[src/rtl/sum_accumulator.sv]
// sum_accumulator
//   Collects a block of 17-bit partial sums from the upstream 16-bit adder
//   stage into one ACC_W-bit total. Each block has cfg_len beats (0 means 1),
//   and cfg_len is sampled on the block's first beat. The result is presented
//   with a valid/ready handshake.
//
//   The adder is one bit wider than the accumulator. A carry out of the top
//   accumulator bit sets a sticky overflow flag that stays set for the rest of
//   the block.
//
//   Optional build macro SUM_ACC_SAT_EN:
//     defined   -> after an overflow the accumulator saturates to all-ones and
//                  stays there until the block ends
//     undefined -> the accumulator wraps modulo 2^ACC_W
//   In both builds out_ovf reports the overflow.
module sum_accumulator #(
  parameter int ACC_W = 24,
  parameter int LEN_W = 8
) (
  input  logic             clk,
  input  logic             rst_n,
  input  logic             in_valid,
  output logic             in_ready,
  input  logic [16:0]      in_sum,
  input  logic [LEN_W-1:0] cfg_len,
  input  logic             clear,
  output logic             out_valid,
  input  logic             out_ready,
  output logic [ACC_W-1:0] out_acc,
  output logic             out_ovf,
  output logic             busy
);

  typedef enum logic [1:0] {
    IDLE  = 2'd0,
    ACCUM = 2'd1,
    HOLD  = 2'd2
  } state_t;

  state_t           state_q, state_d;
  logic [ACC_W-1:0] acc_q, acc_d;
  logic [LEN_W:0]   cnt_q, cnt_d;
  logic [LEN_W:0]   len_q, len_d;
  logic             ovf_q, ovf_d;
  logic             outValid_q, outValid_d;
  logic [ACC_W-1:0] outAcc_q, outAcc_d;
  logic             outOvf_q, outOvf_d;
  logic             busy_q, busy_d;

  logic             beatFire;
  logic [ACC_W:0]   sumWide;
  logic             carry;
  logic [ACC_W-1:0] accAdd;
  logic             ovfAdd;
  logic [LEN_W:0]   cntInc;
  logic [LEN_W:0]   lenFirst;

  // in_ready is combinational: it must drop in the same cycle that clear is
  // raised, so a beat offered alongside clear is never taken.
  assign in_ready = (state_q != HOLD) && !clear;
  assign beatFire = in_valid && in_ready;

  // Widen both operands by one bit so that the carry out of the top
  // accumulator bit shows up as sumWide[ACC_W].
  assign sumWide  = {1'b0, acc_q} + (ACC_W+1)'(in_sum);
  assign carry    = sumWide[ACC_W];
  assign ovfAdd   = ovf_q || carry;
  assign cntInc   = cnt_q + {{LEN_W{1'b0}}, 1'b1};

  // A length of zero is treated as a one-beat block. The counter and the
  // length are one bit wider than cfg_len, so the largest length completes
  // without the counter wrapping.
  assign lenFirst = (cfg_len == '0) ? {{LEN_W{1'b0}}, 1'b1} : {1'b0, cfg_len};

  // Pick the accumulator value for an ACCUM beat: saturating or wrapping.
`ifdef SUM_ACC_SAT_EN
  always_comb begin
    accAdd = sumWide[ACC_W-1:0];
    if (ovfAdd) begin
      accAdd = '1;
    end
  end
`else
  always_comb begin
    accAdd = sumWide[ACC_W-1:0];
  end
`endif

  // Next-state and next-output logic. Every register holds by default, and
  // clear overrides everything else at the end.
  always_comb begin
    state_d    = state_q;
    acc_d      = acc_q;
    cnt_d      = cnt_q;
    len_d      = len_q;
    ovf_d      = ovf_q;
    outValid_d = outValid_q;
    outAcc_d   = outAcc_q;
    outOvf_d   = outOvf_q;

    unique case (state_q)
      IDLE: begin
        if (beatFire) begin
          acc_d = ACC_W'(in_sum);
          cnt_d = {{LEN_W{1'b0}}, 1'b1};
          len_d = lenFirst;
          ovf_d = 1'b0;
          if (lenFirst == {{LEN_W{1'b0}}, 1'b1}) begin
            state_d    = HOLD;
            outValid_d = 1'b1;
            outAcc_d   = ACC_W'(in_sum);
            outOvf_d   = 1'b0;
          end else begin
            state_d = ACCUM;
          end
        end
      end

      ACCUM: begin
        if (beatFire) begin
          acc_d = accAdd;
          cnt_d = cntInc;
          ovf_d = ovfAdd;
          if (cntInc == len_q) begin
            state_d    = HOLD;
            outValid_d = 1'b1;
            outAcc_d   = accAdd;
            outOvf_d   = ovfAdd;
          end
        end
      end

      HOLD: begin
        if (out_ready) begin
          state_d    = IDLE;
          outValid_d = 1'b0;
        end
      end

      default: begin
        state_d    = IDLE;
        outValid_d = 1'b0;
      end
    endcase

    if (clear) begin
      state_d    = IDLE;
      acc_d      = '0;
      cnt_d      = '0;
      ovf_d      = 1'b0;
      outValid_d = 1'b0;
      outAcc_d   = '0;
      outOvf_d   = 1'b0;
    end
  end

  // busy is registered. It follows the state that is about to be entered, so
  // it lines up exactly with the ACCUM and HOLD states.
  assign busy_d = (state_d != IDLE);

  // State and output registers, cleared immediately when rst_n goes low.
  always_ff @(posedge clk or negedge rst_n) begin
    if (!rst_n) begin
      state_q    <= IDLE;
      acc_q      <= '0;
      cnt_q      <= '0;
      len_q      <= '0;
      ovf_q      <= 1'b0;
      outValid_q <= 1'b0;
      outAcc_q   <= '0;
      outOvf_q   <= 1'b0;
      busy_q     <= 1'b0;
    end else begin
      state_q    <= state_d;
      acc_q      <= acc_d;
      cnt_q      <= cnt_d;
      len_q      <= len_d;
      ovf_q      <= ovf_d;
      outValid_q <= outValid_d;
      outAcc_q   <= outAcc_d;
      outOvf_q   <= outOvf_d;
      busy_q     <= busy_d;
    end
  end

  assign out_valid = outValid_q;
  assign out_acc   = outAcc_q;
  assign out_ovf   = outOvf_q;
  assign busy      = busy_q;

endmodule

[config.mk]
export PLATFORM = ihp-sg13g2
export DESIGN_NAME = sum_accumulator
export DESIGN_NICKNAME = d
export VERILOG_FILES = /design/src/rtl/sum_accumulator.sv
export SDC_FILE = /design/constraint.sdc
export NUM_CORES = 1
export LEC_CHECK = 0
export ABC_AREA = 1
export BUFFER_PORTS_ARGS = -buffer_cell sg13g2_buf_1
export CELL_PAD_IN_SITES_DETAIL_PLACEMENT = 1
export CELL_PAD_IN_SITES_GLOBAL_PLACEMENT = 1
export CORE_MARGIN = 25
export CORE_UTILIZATION = 30
export CTS_BUF_LIST = sg13g2_buf_8
export CTS_CLUSTER_SIZE = 4
export DETAILED_ROUTE_END_ITERATION = 7
export GPL_TIMING_DRIVEN = 0
export PLACE_DENSITY_LB_ADDON = 0.1
export SKIP_LAST_GASP = 1
export SLEW_MARGIN = 20
export SYNTH_ARGS = -nofsm -noshare
export SYNTH_HDL_FRONTEND = slang
export SYNTH_SLANG_ARGS = --single-unit
[constraint.sdc]
create_clock -name clk -period 2.2 [get_ports clk]
set_input_delay 0.22 -clock clk [delete_from_list [all_inputs] [get_ports clk]]
set_output_delay 0.22 -clock clk [all_outputs]
set_load 0.01 [all_outputs]
Word level (Yosys, flattened, before mapping)
Index checks and enable logic that the tools add are counted.
{"block": "totals", "word_cells": 72, "register_bits": 72, "input_bits": 30}
{"block": "op_classes", "add_sub_neg": 2, "reduce_logical": 12, "n_mux": 39, "eq_ne": 10}
{"cell": "$mux 24", "count": 8}
{"cell": "$pmux 24 s2", "count": 2}
{"cell": "$mux 9", "count": 3}
{"cell": "$add 24x17->25", "count": 1}
{"cell": "$pmux 9 s2", "count": 1}
{"cell": "$ne 3x3->1 const B", "count": 5}
{"cell": "$mux 1", "count": 14}
{"cell": "$mux 2", "count": 6}
{"cell": "$reduce_and 5->1", "count": 2}
{"cell": "$add 9x1->9 const B", "count": 1}
{"cell": "$eq 9x9->1", "count": 1}
{"cell": "$eq 8x1->1 const B", "count": 1}
{"cell": "$logic_not 8->1", "count": 1}
{"cell": "$mux 8", "count": 1}
{"cell": "$pmux 2 s3", "count": 1}
{"cell": "$pmux 1 s2", "count": 2}
{"cell": "$pmux 1 s3", "count": 1}
{"cell": "$reduce_and 3->1", "count": 1}
{"cell": "$reduce_bool 3->1", "count": 1}
{"cell": "$eq 2x1->1 const B", "count": 1}
{"cell": "$eq 2x2->1 const B", "count": 1}
{"cell": "$logic_and 1x1->1", "count": 2}
{"cell": "$logic_not 2->1", "count": 1}
{"cell": "$ne 2x2->1 const B", "count": 1}
{"cell": "other kinds (4)", "count": 4}

Depth between registers and ports, before layout
Gate-level depths: netlist of the first run.
{"block": "depth", "word_depth": 8, "ltp_mapped": 23, "depth_no_buf": 23}

Least setup slack after synthesis of the first run
Ideal clock, no wire load.
{"block": "synth_path", "path_kind": "reg2reg", "from": "register cnt_q[0]", "to": "register outAcc_q[21], in the netlist out_acc[21]", "setup_slack_ns": 0.508, "path_stages_with_launch": 21, "t_arrival_ns": 1.574, "n_path_buf": 2, "required_time_ns": 2.081, "setup_time_ns": 0.119, "cell_sequence": "dfrbpq_1 nand2_2 nor2_2 inv_1 nor2_2 inv_1 nor2_2 inv_1 nor2_2 and2_1 nand2_1 xnor2_1 nor2_1 nand3_1 a22oi_1 nand2_1 buf_4 inv_2 buf_8 nand4_1 nand2_1"}
{"block": "synth_via", "elab_chain_cells": 4}
{"element": "from (decl)", "line_no": "42", "text": "logic [LEN_W:0] cnt_q, cnt_d;"}
{"element": "from (signal assigned)", "line_no": "176", "text": "cnt_q <= cnt_d;"}
{"element": "$add 9x1->9", "line_no": "68", "text": "assign cntInc = cnt_q + {{LEN_W{1'b0}}, 1'b1};"}
{"element": "$eq 9x9->1", "line_no": "124", "text": "if (cntInc == len_q) begin"}
{"element": "$ne 3x3->1 (no line)"}
{"element": "$reduce_and 5->1 (no line)"}
{"element": "to (signal assigned)", "line_no": "180", "text": "outAcc_q <= outAcc_d;"}
{"element": "to (decl)", "line_no": "46", "text": "logic [ACC_W-1:0] outAcc_q, outAcc_d;"}
No other way between the ends.
A chain may end at the register's enable or synchronous reset.

Worst setup path in the final report of the first run
{"block": "layout_path", "from": "register cnt_q[0]", "to": "register outAcc_q[17], in the netlist out_acc[17]"}
Same word-level chain as after synthesis.

==> results.py, run 1 <==
metrics = {
    "status": {
        "outcome": "finished, violations left",
        "violations": "max-fanout violations",
    },
    "sta": {
        "finClkSkew_ps": 6.36,
        "drv_fanout": 1,
        "period_needed_ps": 2020,
        "hold_viol": 0,
        "slew_viol_final": 0,
        "max_freq_mhz": 494,
        "hold_ws_ps": 180,
        "max-slew-margin-rel_pct": 85.4,
        "tightest_slew_ps": 366,
        "fin_ws_ps": 175,
        "period_share_pct": 92.0,
        "setup_violations": 0,
        "grt_setup_unrepaired": "true",
    },
    "drt": {
        "metal2_length_um": 9690,
        "drcViolationCount": 0,
        "num_vias": 3844,
        "top_layer_used": "Metal4",
        "viasPerCell": 5.83,
        "dr_wl_metal4_um": 175,
        "routedWlPerCell_um": 28.1,
        "firstDrtPassIters": 4,
        "final_antenna_net_count": 0,
        "routed_wl_um": 18500,
        "metal3WireLength_um": 8660,
        "drt_iter0_markers": 169,
    },
    "setup_path": {
        "cpPeakStageDelay_ps": 200,
        "end_kind": "register",
        "worst-setup-path-type": "register to register",
        "cp.arrival_ps": 2130,
        "crit_chain": "nand2_2 -> nor2_2 -> inv_2 -> nor2_2 -> inv_2 -> nor2_2 -> inv_2 -> nor2_2 -> and2_2 -> xnor2_1 -> xor2_1 -> nand3_1 -> a22oi_1 -> nand2_2 -> buf_8 -> inv_4 -> buf_8 -> buf_16 -> buf_1 -> nor2_1 -> a21oi_1",
        "crit_top_cell": "nor2_2",
        "cpMaxStageDelayCell": "dfrbpq_2",
        "critPathMaxFanout": 7,
        "cp-start-kind": "register",
        "cp.required_ps": 2310,
    },
    "floorplanning": {
        "io_pins": 58,
        "die-area_um2": 43400,
        "core_um2": 24400,
        "core.rowCount": 41,
        "die_w_um": 208,
        "die_y_um": 208,
        "initial_core_util_pct": 30.8,
        "taps": 0,
    },
    "layout": {
        "area_growth_syn_to_layout_pct": 17.1,
        "drive_gt1_share_pct": 9.26,
        "final_area_um2": 8800,
        "nets": 682,
        "final_cell_mix": "109 x buf_1, 107 x nand2_1, 72 x inv_1",
        "stdcell_count": 659,
        "n_fill_cell": 1820,
        "final_common_cell": "buf_1",
        "fin_util_pct": 36.1,
        "antenna_cells": 0,
    },
    "grt": {
        "grt_max_degree": 17,
        "grt_pass1_wl_um": 28200,
        "grt_pass1_vias": 4162,
        "grt.total_usage_pct": 5.90,
        "grt_overflow": 0,
        "antenna_found_initial": 0,
    },
    "worst_hold_path": {
        "hp-class": "input port to register",
    },
    "logic_synthesis": {
        "avgSynthCellArea_um2": 14.1,
        "synth_nets": 562,
        "yosys_warnings": 1,
        "seq_area_frac_synth_pct": 46.3,
        "synth-main-ff-cell": "dfrbpq_1",
        "syn_inst": 532,
        "syn-cell-area_um2": 7520,
        "synth_cell_types": 27,
        "ys_seq_elements": 71,
    },
    "flow_run": {
        "drv_cap": 0,
    },
    "placement": {
        "pre_cts_ws_ps": -72.7,
        "gp_congestion": 0.469,
        "port_buffers": 57,
        "hpwl_um": 14800,
        "placed_cells": 618,
        "dpl-instance-area_um2": 8140,
    },
    "clock_network": {
        "root_buffer": "buf_8",
        "cts_hold_buf": 0,
        "clkSinkCount": 71,
        "clk_path_buf_depth": 2,
        "clk_pin_slew_ps": 30,
        "cts_tree": "done",
        "insertion_delay_ps": 230,
        "htreeDepth": 4,
        "cts_buffers": 17,
    },
    "pwr": {
        "p_leak_nw": 951,
        "vdd_drop_max_mv": 6.38,
        "p_per_area_nw_per_um2": 411,
    },
}
[cells in the mapped netlist (9+ instances only)]
cell type	number	area, um^2
dfrbpq_1	71	3480
xnor2_1	20	290
nand3_1	31	281
nor2_1	47	341
nand2b_1	16	145
nand2_2	19	207
o21ai_1	39	354
a22oi_1	9	97.6
nand2_1	109	791
buf_1	12	87.1
inv_1	66	359
mux2_1	16	290
a21oi_1	37	336
[metal layers]
layer	vias to the layer above	track usage, %
Metal5	-	0
Metal4	0	0.0925
Metal3	23	10.1
Metal2	1802	13.8
Metal1	2019	-
[registers in the layout, indices dropped and copies added (netlist names)]
name       count
acc_q         24
len_q          8
busy           1
ovf_q          1
out_ovf        1
out_valid      1
cnt_q          9
out_acc       24
state_q        2
[repair_timing]
action	in CTS	in global routing
endpoints found under the setup margin	8	18
pin swaps	0	12
setup buffers	1	14
hold endpoints to repair	0	0
resized for setup	2	19
[power by group]
group	internal [W]	total, W	switching, W
clock network	0.000574	0.000970	0.000395
logic	0.000256	0.000618	0.000362
registers	0.00196	0.00203	0.0000659
[worst max-delay path, delay by kind of cell, from the launching register on]
family / cells / cell delay (ps)
compound gates: 2 / 220
xor+xnor: 2 / 270
buf+inv: 8 / 460
simple gates: 9 / 760
flops: 1 / 200
[final timing paths]
kind                             start  slack, ps  depth (start not counted)           to
setup / recovery              cnt_q[0]        180                         21  out_acc[17]
hold / removal              cfg_len[0]        180                          3     len_q[0]
setup reg to reg              cnt_q[0]        180                         21  out_acc[17]
hold reg to reg            out_acc[13]        290                          2  out_acc[13]
max in group asynchronous        rst_n        990                          5     acc_q[2]
min in group asynchronous        rst_n        430                          3  out_acc[19]
[area by class of cell]
class	instances	area [um^2]	area share, %
multi-input combinational	376	3520	40.0
sequential	71	3480	39.6
buffer	18	176	2.00
clock inverter	9	49.0	0.557
timing repair buffer	101	802	9.11
inverter	67	376	4.27
clock buffer	17	401	4.56
[cell families (layout without fill, tap and decap cells)]
kind of cell	Yosys count	after routing	share of synthesized area, %
and+or+nand+nor	247	247	27.0
AOI/OAI and AO/OA	87	87	10.8
buffers and inverters	85	212	7.09
DFF	71	71	46.3
xor gates and xnor gates	26	26	5.02
muxes	16	16	3.86
[through the flow]
step / power (W) / setup TNS (ps)
floorplan: 0.00241 / 0
global placement: 0.00262 / -9430
detailed placement: 0.00264 / -279
CTS: 0.00363 / 0
global route: 0.00379 / -497
finish: 0.00362 / 0
Note: power is estimated with default switching activity, not from simulation.
==> run 2, diff against run 1 <==
--- a/config.mk
+++ b/config.mk
@@ -9,6 +9,7 @@
 export BUFFER_PORTS_ARGS = -buffer_cell sg13g2_buf_1
 export CELL_PAD_IN_SITES_DETAIL_PLACEMENT = 1
 export CELL_PAD_IN_SITES_GLOBAL_PLACEMENT = 1
+export CORE_ASPECT_RATIO = 1.75
 export CORE_MARGIN = 25
 export CORE_UTILIZATION = 30
 export CTS_BUF_LIST = sg13g2_buf_8
==> run 2 against run 1 <==
The run still ends with max-fanout violations unresolved. Die area rose by 1.4%. Clock skew rose by 3.7 ps. Non-clock buffer count rose by 4. Routed wire length rose by 7.0%. Global-route usage rose by 0.38 points. First-iteration DRC count fell by 1.8%. Total power rose by 0.37%. Sequential power barely moved. Critical path type unchanged.
==> results.py, run 2 (synthesized netlist as in run 1, its figures left out) <==
metrics = {
    "grt": {
        "grt_pass1_wl_um": 29900,
        "grt_pass1_vias": 4044,
        "grt_overflow": 0,
        "antenna_found_initial": 0,
        "grt_max_degree": 17,
        "grt.total_usage_pct": 6.28,
    },
    "sta": {
        "fin_ws_ps": 188,
        "grt_setup_unrepaired": "false",
        "max_freq_mhz": 497,
        "period_needed_ps": 2010,
        "setup_violations": 0,
        "hold_viol": 0,
        "max-slew-margin-rel_pct": 86.4,
        "drv_fanout": 1,
        "hold_ws_ps": 173,
        "slew_viol_final": 0,
        "finClkSkew_ps": 10.0,
        "period_share_pct": 91.4,
        "tightest_slew_ps": 342,
    },
    "layout": {
        "area_growth_syn_to_layout_pct": 17.0,
        "final_cell_mix": "112 x buf_1, 108 x nand2_1, 72 x inv_1",
        "drive_gt1_share_pct": 9.50,
        "nets": 686,
        "final_common_cell": "buf_1",
        "stdcell_count": 663,
        "antenna_cells": 0,
    },
    "placement": {
        "port_buffers": 57,
        "placed_cells": 619,
        "hpwl_um": 15800,
        "gp_congestion": 0.525,
        "pre_cts_ws_ps": -76.4,
    },
    "pwr": {
        "p_leak_nw": 974,
        "p_per_area_nw_per_um2": 413,
        "vdd_drop_max_mv": 3.65,
    },
    "floorplanning": {
        "initial_core_util_pct": 30.4,
        "die-area_um2": 44000,
        "die_y_um": 259,
        "taps": 0,
        "die_w_um": 170,
        "io_pins": 58,
        "core_um2": 24700,
        "core.rowCount": 55,
    },
    "drt": {
        "routed_wl_um": 19800,
        "drcViolationCount": 0,
        "routedWlPerCell_um": 29.9,
        "viasPerCell": 5.86,
        "firstDrtPassIters": 4,
        "num_vias": 3884,
        "drt_iter0_markers": 166,
        "final_antenna_net_count": 0,
    },
    "status": {
        "violations": "max-fanout violations",
        "outcome": "finished, violations left",
    },
    "setup_path": {
        "crit_top_cell": "buf_1",
        "cp-start-kind": "register",
        "cpPeakStageDelay_ps": 200,
        "cpMaxStageDelayCell": "dfrbpq_2",
        "worst-setup-path-type": "register to register",
        "crit_chain": "nand2_2 -> nor2_2 -> inv_2 -> nor2_2 -> inv_2 -> nor2_2 -> inv_2 -> nor2_2 -> and2_1 -> xnor2_1 -> xor2_1 -> nand3_1 -> buf_1 -> buf_1 -> buf_1 -> buf_1 -> buf_1 -> nand2b_1 -> nand2b_1 -> a21oi_2 -> nand2b_1",
        "end_kind": "register",
        "cp.required_ps": 2310,
        "cp.arrival_ps": 2120,
        "critPathMaxFanout": 3,
    },
    "clock_network": {
        "insertion_delay_ps": 240,
        "cts_tree": "done",
        "clkSinkCount": 71,
        "cts_buffers": 17,
        "clk_path_buf_depth": 2,
        "clk_pin_slew_ps": 30,
        "cts_hold_buf": 0,
        "root_buffer": "buf_8",
        "htreeDepth": 4,
    },
    "flow_run": {
        "drv_cap": 0,
    },
    "worst_hold_path": {
        "hp-class": "input port to register",
    },
}
run 2: report_power, final:
group          switching, W  internal (W)
combinational      0.000371      0.000247
clock              0.000407      0.000575
sequential        0.0000676       0.00196
total              0.000845       0.00278
run 2: path summary, 6_finish.rpt:
path / start / end / slack, ps / cells after the start
min reg2reg: out_acc[13] / out_acc[13] / 290 / 2
max: cnt_q[1] / busy / 190 / 21
min: cfg_len[1] / len_q[1] / 170 / 3
min in group asynchronous: rst_n / out_acc[23] / 440 / 3
max in group asynchronous: rst_n / acc_q[0] / 1170 / 5
max reg2reg: cnt_q[1] / busy / 190 / 21
run 2: final cells by class:
class	count	area (um^2)
inverters	67	372
flip-flops and latches	71	3480
multi-input cells	376	3520
clock buffers	17	401
plain buffers	18	176
fillers	1843	16000
clock inverters	9	49.0
repair buffers	105	797
run 2: what timing repair did:
| action | CTS | global route |
|---|---|---|
| pin swaps | 2 | 11 |
| hold endpoints to repair | 0 | 0 |
| resized for setup | 2 | 15 |
| endpoints found under the setup margin | 8 | 25 |
| setup buffers | 1 | 18 |
run 2: stage by stage:
stage          TNS, ps  cell area (um^2)  util, %  power, W
3_5_place_dp      -359              8150     32.9   0.00266
4_1_cts              0              8610     34.8   0.00365
3_3_place_gp     -8420              7930     32.1   0.00263
2_1_floorplan        0              7520        -   0.00241
5_1_grt              0              8800     35.5   0.00382
6_report             0              8800     35.5   0.00363
run 2: per-layer routing:
metal | track usage, % | vias up | routed length (um)
Metal4 | 0 | 0 | 273
Metal5 | 0 | - | 0
Metal3 | 8.69 | 28 | 7910
Metal2 | 17.3 | 1830 | 11600
Metal1 | - | 2026 | -
run 2: worst max-delay path, delay by kind of cell (launching register included):
| family | cells | cell delay (ps) |
|---|---|---|
| DFF | 1 | 200 |
| buffers and inverters | 8 | 470 |
| and+or+nand+nor | 10 | 880 |
| xor gates and xnor gates | 2 | 280 |
| AOI/OAI and AO/OA | 1 | 80 |
==> run 3, diff against run 2 <==
--- a/config.mk
+++ b/config.mk
@@ -5,14 +5,15 @@
 export SDC_FILE = /design/constraint.sdc
 export NUM_CORES = 1
 export LEC_CHECK = 0
-export ABC_AREA = 1
-export BUFFER_PORTS_ARGS = -buffer_cell sg13g2_buf_1
+export ABC_AREA = 0
+export BUFFER_PORTS_ARGS = -buffer_cell sg13g2_buf_2
 export CELL_PAD_IN_SITES_DETAIL_PLACEMENT = 1
 export CELL_PAD_IN_SITES_GLOBAL_PLACEMENT = 1
 export CORE_ASPECT_RATIO = 1.75
 export CORE_MARGIN = 25
 export CORE_UTILIZATION = 30
 export CTS_BUF_LIST = sg13g2_buf_8
+export CTS_CLUSTER_DIAMETER = 120
 export CTS_CLUSTER_SIZE = 4
 export DETAILED_ROUTE_END_ITERATION = 7
 export GPL_TIMING_DRIVEN = 0
==> run 3 against run 2 <==
The run still ends with max-fanout violations unresolved. Area after synthesis grew 13%. Core utilization shrank 0.12 points. Design area grew 12%.
==> results.py, run 3 <==
metrics = {
    "setup_path": {
        "crit_chain": "buf_8 -> and4_1 -> and3_2 -> and2_1 -> buf_8 -> nand4_1 -> a221oi_1 -> mux2_2 -> a21oi_2 -> buf_8 -> buf_16 -> or4_1 -> nand3_1",
        "worst-setup-path-type": "register to register",
        "end_kind": "register",
        "cp.required_ps": 2310,
        "crit_top_cell": "buf_8",
        "cp.arrival_ps": 2180,
        "cpPeakStageDelay_ps": 270,
        "cpMaxStageDelayCell": "a221oi_1",
        "critPathMaxFanout": 8,
        "cp-start-kind": "register",
    },
    "grt": {
        "grt_max_degree": 17,
        "use_metal4_pct": 1.14,
        "antenna_found_initial": 0,
        "grt_pass1_wl_um": 36100,
        "grt_overflow": 0,
        "grt_pass1_vias": 4590,
        "grt.total_usage_pct": 7.01,
        "metal2_usage_pct": 19.7,
        "gr-usage-metal3_pct": 8.58,
        "top_usage_layer": "Metal2",
    },
    "sta": {
        "hold_ws_ps": 192,
        "setup_tns_ps": 0,
        "setup_violations": 0,
        "max-slew-margin-rel_pct": 80.6,
        "finClkSkew_ps": 4.28,
        "period_needed_ps": 2070,
        "period_share_pct": 94.1,
        "max_freq_mhz": 483,
        "drv_fanout": 1,
        "slew_viol_final": 0,
        "hold_viol": 0,
        "tightest_slew_ps": 487,
        "fin_ws_ps": 131,
    },
    "logic_synthesis": {
        "synthTopCellsByArea": "dfrbpq_1 41%, o21ai_1 6.4%, nand2_1 5.2%, mux2_1 4.9%, xnor2_1 4.6%",
        "synth_nets": 597,
        "synth_cell_types": 34,
        "syn-cell-area_um2": 8510,
        "synth_xor_area_share_pct": 7.50,
        "synth_area_leader_cell": "dfrbpq_1",
        "yosys-top-cells-count": "71 x dfrbpq_1, 61 x nand2_1, 60 x o21ai_1",
        "avgSynthCellArea_um2": 15.0,
        "yosys_warnings": 1,
        "synth-main-ff-cell": "dfrbpq_1",
        "synth_top_area_share_pct": 40.9,
        "synth.most_common_cell": "dfrbpq_1",
        "synth-simple-area-share_pct": 23.2,
        "synthMuxAreaShare_pct": 5.58,
        "seq_area_frac_synth_pct": 40.9,
        "syn_inst": 567,
        "ys_seq_elements": 71,
        "synth-compound-area-share_pct": 15.5,
        "synth_comb_area_leader": "simple AND/OR/NAND/NOR gates",
    },
    "layout": {
        "drive_gt1_share_pct": 13.3,
        "n_fill_cell": 2032,
        "antenna_cells": 0,
        "nets": 714,
        "final_area_um2": 9840,
        "final_cell_mix": "89 x buf_1, 71 x dfrbpq_1, 61 x nand2_1",
        "fin_util_pct": 35.4,
        "final_common_cell": "buf_1",
        "area_growth_syn_to_layout_pct": 15.6,
    },
    "flow_run": {
        "drv_cap": 0,
    },
    "worst_hold_path": {
        "hp-class": "input port to register",
    },
    "floorplanning": {
        "core_um2": 27800,
        "taps": 0,
        "die-area_um2": 48400,
        "initial_core_util_pct": 30.6,
        "io_pins": 58,
        "die_y_um": 273,
        "core.rowCount": 58,
        "die_w_um": 177,
    },
    "placement": {
        "dpl-instance-area_um2": 9200,
        "hpwl_um": 19600,
        "gp_congestion": 0.492,
        "port_buffers": 48,
        "pre_cts_ws_ps": -592,
    },
    "pwr": {
        "power.switching_w": 0.000740,
        "p_int_w": 0.00264,
        "vdd_drop_max_mv": 4.76,
        "p_sw_share_pct": 21.9,
        "pwr-share-clk_pct": 28.8,
        "p_comb_share_pct": 15.4,
        "power_frac_seq_pct": 55.7,
        "p_per_area_nw_per_um2": 343,
        "p_leak_nw": 1100,
    },
    "clock_network": {
        "cts_tree": "done",
        "cts_buffers": 17,
        "htreeDepth": 4,
        "cts_hold_buf": 0,
        "clk_path_buf_depth": 2,
        "clkSinkCount": 71,
        "root_buffer": "buf_8",
        "clk_pin_slew_ps": 30,
        "insertion_delay_ps": 230,
    },
    "drt": {
        "routedWlPerCell_um": 35.7,
        "viasPerCell": 6.43,
        "drcViolationCount": 0,
        "drt_iter0_markers": 308,
        "firstDrtPassIters": 4,
        "routed_wl_um": 24700,
        "final_antenna_net_count": 0,
        "num_vias": 4446,
    },
    "status": {
        "outcome": "finished, violations left",
        "violations": "max-fanout violations",
    },
}
==> run 3: cell count changes after synthesis, moves of 7 or more <==
cell,before,now
nand2_1,109,61
inv_1,66,22
buf_1,12,43
o21ai_1,39,60
nand2_2,19,0
and2_1,1,18
a21o_1,2,14
nand2b_1,16,4
xor2_1,6,17
a221oi_1,0,10
nor3_1,4,13
mux2_1,16,23
xnor2_1,20,27
==> run 3: layer usage <==
layer   up-vias  wire length, um
Metal5        -                0
Metal4        0             2030
Metal3      128             8520
Metal2     2058            14100
Metal1     2260                -
==> run 3: repair_timing <==
| item | 4_1_cts | 5_1_grt |
|---|---|---|
| pin swaps | 1 | 6 |
| setup buffers | 7 | 11 |
| gates resized for setup | 15 | 4 |
| setup endpoints to repair | 28 | 35 |
==> run 3: worst max-delay path: cells and delay by family (launching register included) <==
family | cells | cell delay [ps]
mux | 1 | 180
flops | 1 | 200
compound gates | 2 | 380
buf+inv | 4 | 370
simple gates | 6 | 830
==> run 3: stage by stage <==
step,power [W],instances
floorplan,0.00222,567
global placement,0.00238,615
detailed placement,0.00242,650
CTS,0.00342,683
global route,0.00354,691
finish,0.00338,691
==> run 3: area by class of cell <==
type	instances	area [um^2]	area share [%]
buffer	51	459	4.66
clock buffer	17	401	4.07
clock inverter	9	49.0	0.498
inverter	22	120	1.22
multi-input combinational	420	4430	45.0
sequential	71	3480	35.3
timing repair buffer	101	905	9.20
==> run 3: worst paths after layout <==
check | start | end | slack [ps] | cells after the start
max reg2reg | cnt_q[0] | out_acc[19] | 130 | 13
min | cfg_len[1] | len_q[1] | 190 | 2
min in group asynchronous | rst_n | out_acc[4] | 530 | 3
min reg2reg | out_acc[10] | out_acc[10] | 280 | 2
max in group asynchronous | rst_n | acc_q[23] | 1050 | 5
max | cnt_q[0] | out_acc[19] | 130 | 13
==> run 3: kinds of logic after synthesis <==
family / count (synthesis)
AOI/OAI and AO/OA: 131
DFF: 71
muxes: 25
xor gates and xnor gates: 44
buffers and inverters: 76
and+or+nand+nor: 220
==> run 3: power groups by stage <==
stage	combinational (W)	sequential [W]	clock, W
6_report	0.000522	0.00188	0.000975
5_1_grt	0.000584	0.00189	0.00106
4_1_cts	0.000530	0.00188	0.00101
3_5_place_dp	0.000518	0.00190	0
3_3_place_gp	0.000476	0.00190	0
2_1_floorplan	0.000322	0.00190	0
